`src/rtl/instr_fetch_unit.sv`:
```
// Instruction fetch unit: accepts fetch addresses from the PC, issues one outstanding
// memory read at a time and buffers returned words (with PC/fault) for decode.
module instr_fetch_unit #(
  parameter int unsigned DEPTH = 2,
  parameter int unsigned AW    = 32
) (
  input  logic          clk,
  input  logic          RESET,
  input  logic [AW-1:0] pc_i,
  input  logic          pc_valid_i,
  input  logic          flush_i,
  output logic          stall_o,
  output logic          mem_req_o,
  output logic [AW-1:0] mem_addr_o,
  input  logic          mem_gnt_i,
  input  logic          mem_rvalid_i,
  input  logic [AW-1:0] mem_rdata_i,
  output logic          instr_valid_o,
  output logic [AW-1:0] instr_o,
  output logic [AW-1:0] instr_pc_o,
  output logic          instr_fault_o,
  input  logic          instr_ready_i
);

  localparam int unsigned PW = $clog2(DEPTH);
  localparam logic [PW:0] FULL = (PW+1)'(DEPTH);

  typedef enum logic [1:0] {IDLE, REQ, WAIT, DRAIN} state_t;

  state_t        state_q, state_d;
  logic          mem_req_q, mem_req_d;
  logic [AW-1:0] mem_addr_q, mem_addr_d;
  logic          drop_q, drop_d;

  logic [AW-1:0] fifo_instr_q [DEPTH];
  logic [AW-1:0] fifo_instr_d [DEPTH];
  logic [AW-1:0] fifo_pc_q    [DEPTH];
  logic [AW-1:0] fifo_pc_d    [DEPTH];
  logic          fifo_fault_q [DEPTH];
  logic          fifo_fault_d [DEPTH];
  logic [PW-1:0] wptr_q, wptr_d, rptr_q, rptr_d;
  logic [PW:0]   count_q, count_d;

  logic          accept, push, pop, push_fault;
  logic [AW-1:0] push_instr, push_pc;

  assign stall_o       = flush_i | (state_q != IDLE) | (count_q == FULL);
  assign accept        = pc_valid_i & ~stall_o;
  assign pop           = instr_ready_i & (count_q != '0);

  assign mem_req_o     = mem_req_q;
  assign mem_addr_o    = mem_addr_q;
  assign instr_valid_o = (count_q != '0);
  assign instr_o       = fifo_instr_q[rptr_q];
  assign instr_pc_o    = fifo_pc_q[rptr_q];
  assign instr_fault_o = fifo_fault_q[rptr_q];

  always_comb begin
    state_d      = state_q;
    mem_req_d    = mem_req_q;
    mem_addr_d   = mem_addr_q;
    drop_d       = drop_q;
    fifo_instr_d = fifo_instr_q;
    fifo_pc_d    = fifo_pc_q;
    fifo_fault_d = fifo_fault_q;
    wptr_d       = wptr_q;
    rptr_d       = rptr_q;
    count_d      = count_q;
    push         = 1'b0;
    push_instr   = '0;
    push_pc      = '0;
    push_fault   = 1'b0;

    unique case (state_q)
      IDLE: begin
        if (accept) begin
          if (pc_i[1:0] == 2'b00) begin
            state_d    = REQ;
            mem_req_d  = 1'b1;
            mem_addr_d = pc_i;
          end else begin
            push       = 1'b1;
            push_pc    = pc_i;
            push_fault = 1'b1;
          end
        end
      end
      REQ: begin
        // Request stays up until granted; a flush is remembered and the response dropped.
        if (flush_i) drop_d = 1'b1;
        if (mem_gnt_i) begin
          mem_req_d = 1'b0;
          drop_d    = 1'b0;
          state_d   = (drop_q | flush_i) ? DRAIN : WAIT;
        end
      end
      WAIT: begin
        if (mem_rvalid_i) begin
          state_d = IDLE;
          if (!flush_i) begin
            push       = 1'b1;
            push_instr = mem_rdata_i;
            push_pc    = mem_addr_q;
          end
        end else if (flush_i) begin
          state_d = DRAIN;
        end
      end
      DRAIN: begin
        if (mem_rvalid_i) state_d = IDLE;
      end
      default: state_d = IDLE;
    endcase

    if (flush_i) begin
      wptr_d  = '0;
      rptr_d  = '0;
      count_d = '0;
    end else begin
      if (push) begin
        fifo_instr_d[wptr_q] = push_instr;
        fifo_pc_d[wptr_q]    = push_pc;
        fifo_fault_d[wptr_q] = push_fault;
        wptr_d               = wptr_q + PW'(1);
      end
      if (pop) rptr_d = rptr_q + PW'(1);
      case ({push, pop})
        2'b10:   count_d = count_q + (PW+1)'(1);
        2'b01:   count_d = count_q - (PW+1)'(1);
        default: count_d = count_q;
      endcase
    end
  end

  always_ff @(posedge clk or negedge RESET) begin
    if (!RESET) begin
      state_q    <= IDLE;
      mem_req_q  <= 1'b0;
      mem_addr_q <= '0;
      drop_q     <= 1'b0;
      wptr_q     <= '0;
      rptr_q     <= '0;
      count_q    <= '0;
      for (int unsigned i = 0; i < DEPTH; i++) begin
        fifo_instr_q[i] <= '0;
        fifo_pc_q[i]    <= '0;
        fifo_fault_q[i] <= 1'b0;
      end
    end else begin
      state_q      <= state_d;
      mem_req_q    <= mem_req_d;
      mem_addr_q   <= mem_addr_d;
      drop_q       <= drop_d;
      wptr_q       <= wptr_d;
      rptr_q       <= rptr_d;
      count_q      <= count_d;
      fifo_instr_q <= fifo_instr_d;
      fifo_pc_q    <= fifo_pc_d;
      fifo_fault_q <= fifo_fault_d;
    end
  end

endmodule
```
`config.mk`:
```
export PLATFORM = asap7
export DESIGN_NAME = instr_fetch_unit
export DESIGN_NICKNAME = d
export VERILOG_FILES = /design/src/rtl/instr_fetch_unit.sv
export SDC_FILE = /design/constraint.sdc
export NUM_CORES = 1
export LEC_CHECK = 0
export BUFFER_PORTS_ARGS = -buffer_cell BUFx2_ASAP7_75t_R
export CORE_MARGIN = 1
export CORE_UTILIZATION = 45
export CORNER = TC
export DETAILED_ROUTE_END_ITERATION = 12
export PLACE_DENSITY = 0.64
export SYNTH_ARGS = -nofsm -noshare
export SYNTH_HDL_FRONTEND = slang
export SYNTH_SLANG_ARGS = --single-unit
export TNS_END_PERCENT = 1
```
`constraint.sdc`:
```
# times in ps, capacitances in fF
create_clock -name clk -period 324 [get_ports clk]
set_input_delay 64.8 -clock clk [delete_from_list [all_inputs] [get_ports clk]]
set_output_delay 64.8 -clock clk [all_outputs]
set_load 1 [all_outputs]
```
==> impl.org, run 1 <==
** Worst setup path
- The critical path goes through BUFx6f > BUFx12f > BUFx12f > NAND2x1 > OA21x2 > BUFx2.
- Kind of critical path :: reg2out
- Along the worst path, the maximum fanout reaches 12.
- Master of the slowest instance on the critical path :: DFFASRHQNx1_ASAP7_75t_R
- STA classifies the critical path startpoint as a register.
- In this design, the critical path's most frequently occurring cell is BUFx12f_ASAP7_75t_R.
- The worst setup path is captured at a primary output.
- Arrival time at the worst endpoint :: approximately 280 ps
- Required time of the worst setup path :: 259 ps
- The largest single stage delay on the critical path is approximately 65 ps.

** Route
- The first detailed-routing pass took 4 iterations.
- Across all layers, the routed design uses 9381 vias.
- After detailed routing, the average wire length per cell comes to 2.08 um.
- For this run, design rule violations remaining after detail routing come to 0.
- Via density per instance :: roughly 7
- The final layout contains routed wiring with a total length of 2.83 mm.
- For this block, the initial DRC count from the detailed router was about 190.
- Post-route ant nets :: 0

** Synth
- The cell count after synthesis came out at 840.
- Synth top area share :: 0.527
- Library cell occupying the most area in the post-synthesis netlist :: DFFASRHQNx1_ASAP7_75t_R
- Ranked by instance count, the synthesized netlist is headed by 172 x INVx1_ASAP7_75t_R, 170 x DFFASRHQNx1_ASAP7_75t_R, 97 x OA21x2_ASAP7_75t_R, 68 x NAND2x1_ASAP7_75t_R.
- Predominant post-synthesis flop cell :: DFFASRHQNx1_ASAP7_75t_R
- Fraction of the yosys area taken by sequential cells :: 0.527
- Synth async-reset ratio :: 1.00
- Syn. warnings :: 1
- Number of register bits inferred by synthesis :: 170
- Count of unique library cells instantiated by Yosys :: 26
- Largest cells by area after synthesis :: DFFASRHQNx1_ASAP7_75t_R 53%, OA21x2_ASAP7_75t_R 8.1%, INVx1_ASAP7_75t_R 6.2%
- Mapped Avg Cell Area :: roughly 0.15 um2
- Post-synthesis instance area :: ~120 um2
- Most used standard cell by instance count after synthesis :: INVx1_ASAP7_75t_R

** Finish
- Ant diodes :: 0
- The count of cells in the finished layout, fillers not included, comes to approximately 1400.
- Counting the fill cells in the layout gives around 1400.
- With fillers left out, the area of the finished cells amounts to roughly 160 um2.
- For this run, the share of the core covered by cells in the final layout is 0.591.
- Share of layout cells above drive strength 1 :: 0.356
- The net count of the finished layout is 1300.
- P&R area growth vs syn :: 28.6%

** STA
- In the finished design, the share of the clock period the worst path needs comes to 1.07.
- Hold timing on the final database bottoms out at a slack of ~3.6 ps.
- The clock arrives with between 6 and 7 ps of skew.
- After layout, the minimum clock period comes to 346 ps.
- The number of slew-limit violations in the final report was 0.
- After layout, the worst setup slack is -21.8 ps.
- Worst slew pin tran :: 124 ps
- Setup TNS Final :: -957 ps
- The number of failing hold endpoints at the final stage was 0.
- Number of endpoints failing setup at the final stage :: 66
- Setup repair after global routing could not meet its margin everywhere.
- For this run, the top clock speed supported by timing is between 2 and 3 GHz.
- Measured against its own limit, the worst slew margin works out to 0.612.

** Run
- Max capacitance violation total :: 0

** CTS
- In this run, CTS created clock tree buffers numbering 17.
- CTS Root Buffer Type :: BUFx4_ASAP7_75t_R
- After clock tree synthesis, the clock-pin slew on the worst setup and hold paths is 18 ps.
- CTS built an H-tree with a depth of 4.
- CTS saw 170 sinks.
- TritonCTS built the clock tree.
- The longest clock path from root to sink contains 2 buffers.
- The later pin in the worst-skew pair is clocked with a latency of roughly 86 ps.

** Power and ir drop
- Internal power comes to 1.94 mW.
- In this run the static leakage power is between 100 and 150 nW.
- PD cells :: between 15000 and 20000 nW/um2
- The analysis attributes to net switching a power of 997 uW.
- The worst-case IR drop observed on VDD is between 7 and 8 mV.
- Of the total power, the clock network draws 0.181.
- Of the total power, the share spent switching nets is 0.339.
- Part of the total power dissipated in combinational logic :: 0.433
- Of the total power, registers draw 0.386.

** Outcome
- Run status :: complete, but fails checks
- The final reports fail on setup timing.

** Floorplanning
- In this run the core area contains 60 standard-cell rows.
- The die is 18.5 um wide.
- Y dimension of the die :: 18.5 um
- Core region area :: approximately 270 um2
- Number of top-level pins :: between 150 and 200
- Initial Util :: 0.459
- The floorplan step defined a die boundary enclosing roughly 340 um2.

** Global routing
- Global-route wire length before repair :: approximately 4.4 mm
- For this run, the total global-route usage over all layers was measured as 0.0996.
- Vias in the first global route :: approximately 8500
- Pin count of the biggest net entering global routing :: 67
- Total congestion overflow :: 0

** Placement
- HPWL after detailed placement :: about 1.8 mm
- GPL Wtd Cong :: between 0.5 and 0.6
- Number of I/O port buffers :: 170
- Summing all placed instances gives a cell area of between 100 and 150 um2.
- Cell count after placement :: around 1300

** Worst hold path
- The worst hold path belongs to the class in2async.
[registers in the layout (all words and copies together) (netlist names)]
register,count
fifo_instr_q,64
fifo_pc_q,64
mem_addr_o,32
count_q,2
fifo_fault_q,2
state_q,2
drop_q,1
mem_req_o,1
rptr_q,1
wptr_q,1
[path summary, 6_finish.rpt]
kind	startpoint	end	slack, ps	cells after the start
worst max-delay path	rptr_q	instr_o[27]	-22	6
worst min-delay path	RESET	mem_addr_o[20]	4	2
worst max register to register	state_q[1]	fifo_pc_q[56]	29	6
worst min register to register	fifo_pc_q[0]	fifo_pc_q[0]	57	1
max in group asynchronous	RESET	fifo_instr_q[39]	199	3
min in group clk	mem_rdata_i[7]	fifo_instr_q[7]	4	2
[power by group through the flow]
| stage | registers [mW] | clock network [mW] | logic (mW) |
|---|---|---|---|
| 2_1_floorplan | 1.13 | 0 | 0.917 |
| 6_report | 1.14 | 0.533 | 1.27 |
| 3_5_place_dp | 1.15 | 0 | 1.23 |
| 3_3_place_gp | 1.15 | 0 | 1.22 |
| 4_1_cts | 1.14 | 0.536 | 1.27 |
| 5_1_grt | 1.15 | 0.555 | 1.35 |
[through the flow]
step	power (mW)	setup slack (ps)
global route	3.05	-34.1
CTS	2.95	-22.5
detailed placement	2.38	36.5
global placement	2.37	40.7
floorplan	2.05	50.4
finish	2.94	-21.8
[repair_timing]
item,in CTS,in global routing
hold buffers,29,31
hold endpoints to repair,50,56
cloned,7,0
endpoints found under the setup margin,66,66
pin swaps,5,2
resized for setup,25,3
setup buffers,5,0
[logic make-up (layout without fill, tap and decap cells)]
family          count (synthesis)  after routing  share of synthesized area
buf+inv                       239            472                      0.105
simple gates                  128            128                     0.0932
other cells                     1            170                   0.000358
flops                         170            170                      0.527
xor+xnor                        1              1                    0.00131
compound gates                301            301                      0.272
[layout make-up]
type / count / area [um2] / share of cell area
tie: 170 / 7.44 / 0.0473
sequential: 170 / 64.4 / 0.410
clock inverter: 14 / 2.61 / 0.0166
multi-input combinational: 430 / 45.1 / 0.287
tap: 120 / 3.50 / 0.0223
clock buffer: 18 / 3.57 / 0.0227
timing repair buffer: 268 / 22.9 / 0.146
inverter: 172 / 7.55 / 0.0481
[cells in the final DEF (no fill, tap or decap), types with 3 or more instances in the layout]
master / instances
NAND2x1_ASAP7_75t_R: 63
AO22x2_ASAP7_75t_R: 28
BUFx12f_ASAP7_75t_R: 5
BUFx16f_ASAP7_75t_R: 3
NOR2x1_ASAP7_75t_R: 36
INVx1_ASAP7_75t_R: 170
NAND2x2_ASAP7_75t_R: 7
OA21x2_ASAP7_75t_R: 97
OR4x1_ASAP7_75t_R: 3
INVx6_ASAP7_75t_R: 4
BUFx6f_ASAP7_75t_R: 9
BUFx3_ASAP7_75t_R: 26
AO21x1_ASAP7_75t_R: 64
CKINVDCx5p33_ASAP7_75t_R: 3
AOI21x1_ASAP7_75t_R: 9
AO32x1_ASAP7_75t_R: 64
DFFASRHQNx1_ASAP7_75t_R: 170
AND2x2_ASAP7_75t_R: 3
OR3x1_ASAP7_75t_R: 4
AOI22x1_ASAP7_75t_R: 3
BUFx2_ASAP7_75t_R: 221
BUFx10_ASAP7_75t_R: 19
AND3x1_ASAP7_75t_R: 9
AO22x1_ASAP7_75t_R: 33
TIEHIx1_ASAP7_75t_R: 170
[worst max-delay path: cells and delay by family (launching register included)]
kind                   cells  cell delay (ps)
AOI/OAI and AO/OA          1               24
buffers and inverters      4               89
DFF                        1               65
and+or+nand+nor            1               12
[layer usage]
metal | up-vias | global-route usage | wire [um]
M3 | 635 | 0.200 | 1390
M6 | 0 | 0 | 0
M7 | - | 0 | 0
M1 | 3415 | - | -
M2 | 5224 | 0.238 | 1060
M5 | 0 | 0.0240 | 93
M4 | 107 | 0.0282 | 289
(Power assumes the default switching activity.)
==> inputs of run 2 (changes only) <==
REMOVE_ABC_BUFFERS = 1   (was not set)
==> impl.org, run 2 (synthesis results as in run 1) <==
** Outcome
- Run status :: complete, but fails checks
- Violated checks :: setup timing

** Worst setup path
- The required time at the worst-slack endpoint came to 259 ps (about the same).
- Walking the worst path, the cells encountered are BUFx6f > BUFx12f > BUFx10 > OA21x2 > BUFx2.
- The delay contributed by the slowest stage of the critical path came to 63 ps (-3 ps).
- Master of the slowest instance on the critical path :: DFFASRHQNx1_ASAP7_75t_R
- The worst setup path is captured at a primary output.
- STA classifies the critical path startpoint as a register.
- Startpoint of the worst-slack reg-to-reg timing path :: state_q[1]
- The worst-path maximum fanout came to 31 (+19).
- The critical path arrival is 283 ps (+2 ps).
- Origin of the worst setup path :: rptr_q
- The setup path with the least slack is of type reg2out.

** Route
- The average via count per standard cell is 6.84 (-0.67%).
- Total wire length :: 2.80 mm (-1.0%)
- The via total after detailed routing came to 9263 (-1.3%).
- Number of DRC violations after detailed-routing iteration 0 :: 230 (+22%)
- Detail-routed net length per standard cell :: 2.07 um (-0.44%)
- Remaining DRCs :: 0 (unchanged)
- The remaining number of nets flagged by the antenna check after routing came to 0 (unchanged).
- First-pass detailed-route iteration total :: 4 (unchanged)

** Finish
- P&R area growth vs syn :: 28.7% (about the same)
- Leaving out fill and tap cells, the most frequent cells in the layout are 216 x BUFx2_ASAP7_75t_R, 170 x INVx1_ASAP7_75t_R, 170 x DFFASRHQNx1_ASAP7_75t_R, 170 x TIEHIx1_ASAP7_75t_R, 97 x OA21x2_ASAP7_75t_R.
- Ant diodes :: 0 (unchanged)
- The share of post-route cells with drive strength above 1 is 0.367 (+0.0112).
- Most frequent standard cell in the layout excluding fill and tap cells :: BUFx2_ASAP7_75t_R
- The post-layout net count was 1293 (-0.54%).

** STA
- The number of slew-limit violations in the final report was 0 (unchanged).
- Final cycle utilization of the critical path :: 1.07 (+0.00640)
- Number of endpoints failing setup at the final stage :: 66 (unchanged)
- The setup skew after layout came to 6.97 ps (+0.294 ps).
- The worst setup slack after layout came to -23.8 ps (-2.07 ps).
- Upper clock frequency limit :: 2.87 GHz (-0.60%)
- Setup repair after global routing could not meet its margin everywhere.
- Worst slew pin tran :: 150 ps (+25.5 ps)
- The number of failing hold endpoints at the final stage was 0 (unchanged).
- The minimum clock period came to 348 ps (+2.07 ps).
- Rel. slew slack :: 0.532 (-0.0796)

** Power and ir drop
- Power consumption :: 2.95 mW (+0.12%)
- PD cells :: 18700 nW/um2 (about the same)
- The leakage dissipation is 110 nW (-0.47%).
- VDD IR max :: 6.50 mV (-13%)

** CTS
- H-Tree Depth :: 4 (unchanged)
- Maximum buffer depth of the clock tree :: 2 (unchanged)
- The number of clock sinks is 170 (unchanged).
- CTS Root Buffer Type :: BUFx4_ASAP7_75t_R
- The clock-pin transition on the worst setup and hold timing paths came to 18 ps (about the same).
- Worst-Skew Late Latency :: 86 ps (about the same)
- The CTS buffer count came to 17 (unchanged).
- CTS tree :: done

** Placement
- The HPWL reported at the end of detailed placement came to 1.73 mm (-1.9%).
- Number of I/O port buffers :: 170 (unchanged)
- Pre-CTS setup slack :: 20.3 ps (-16.1 ps)
- GPL Wtd Cong :: 0.529 (-0.43%)

** Global routing
- Total congestion overflow :: 0 (unchanged)
- Pin count of the biggest net entering global routing :: 65 (-3.0%)
- GRT Total Usage :: 0.0982 (-0.00146)
- The global-route wire length before repair came to 4.31 mm (-1.6%).
- Vias in the first global route :: 8385 (-0.91%)

** Floorplanning
- The total core area came to 266 um2 (unchanged).
- Die width :: 18.5 um (unchanged)
- The die boundary height is 18.5 um (unchanged).
- The total die area is 341 um2 (unchanged).
- The number of rows in the core area was 60 (unchanged).
- Number of top-level pins :: 171 (unchanged)
- Initial Util :: 0.459 (unchanged)

** Worst hold path
- The min-delay analysis places its worst path in the category in2reg.
- In this run the most critical hold path is launched from mem_rdata_i[31].

** Run
- Max capacitance violation total :: 0 (unchanged)
==> run 2: layer usage <==
layer | share of wire | up-vias | routed length [um] | global-route usage
M7 | 0 | - | 0 | 0
M6 | 0 | 0 | 0 | 0
M5 | 0.034 | 0 | 95 | 0.0266
M4 | 0.11 | 106 | 319 | 0.0287
M3 | 0.47 | 600 | 1320 | 0.187
M2 | 0.38 | 5157 | 1070 | 0.244
M1 | - | 3400 | - | -
==> run 2: layout make-up <==
class | instances | area (um2)
Tap cell | 120 | 3.50
Tie cell | 170 | 7.44
Sequential cell | 170 | 64.4
Inverter | 172 | 7.55
Multi-Input combinational cell | 430 | 46.2
Clock inverter | 13 | 2.20
Timing Repair Buffer | 261 | 22.4
Fill cell | 1506 | 109
Clock buffer | 18 | 3.44
==> run 2: critical path, delay by kind of cell, from the launching register on <==
kind | cells | cell delay, ps
DFF | 1 | 63
AOI/OAI and AO/OA | 1 | 30
buffers and inverters | 4 | 101
==> run 2: what timing repair did <==
action	in CTS	in global routing
setup buffers	3	1
pin swaps	3	10
hold buffers	25	31
gates cloned	6	1
gates resized for setup	31	16
setup endpoints to repair	66	66
endpoints found under the hold margin	29	52
==> run 2: report_power, final <==
part | switching, mW | internal [mW] | leakage (nW) | total (mW)
Combinational | 0.557 | 0.734 | 75.2 | 1.29
Sequential | 0.179 | 0.969 | 27.7 | 1.15
Clock | 0.263 | 0.244 | 6.80 | 0.507
Total | 0.999 | 1.95 | 110 | 2.95
==> run 2: worst paths after layout <==
| check | to | slack (ps) | cells past startpoint |
|---|---|---|---|
| max | instr_pc_o[20] | -24 | 5 |
| min | fifo_instr_q[31] | 5 | 2 |
| max reg2reg | fifo_instr_q[15] | 14 | 6 |
| min reg2reg | fifo_pc_q[0] | 57 | 1 |
| max in group asynchronous | fifo_pc_q[35] | 196 | 3 |
| min in group asynchronous | count_q[1] | 9 | 2 |
==> run 2: metrics by stage <==
step	utilization	TNS [ps]	std cells	hold slack [ps]	instance area [um2]
after floorplan	-	-55553	942	43.6	124
after global placement	0.539	0	1256	57.4	143
after detailed placement	0.539	0	1256	58.0	143
after CTS	0.578	-1131	1321	0.257	154
after global routing	0.591	-2030	1354	0.00528	157
final	0.591	-1328	1354	4.53	157
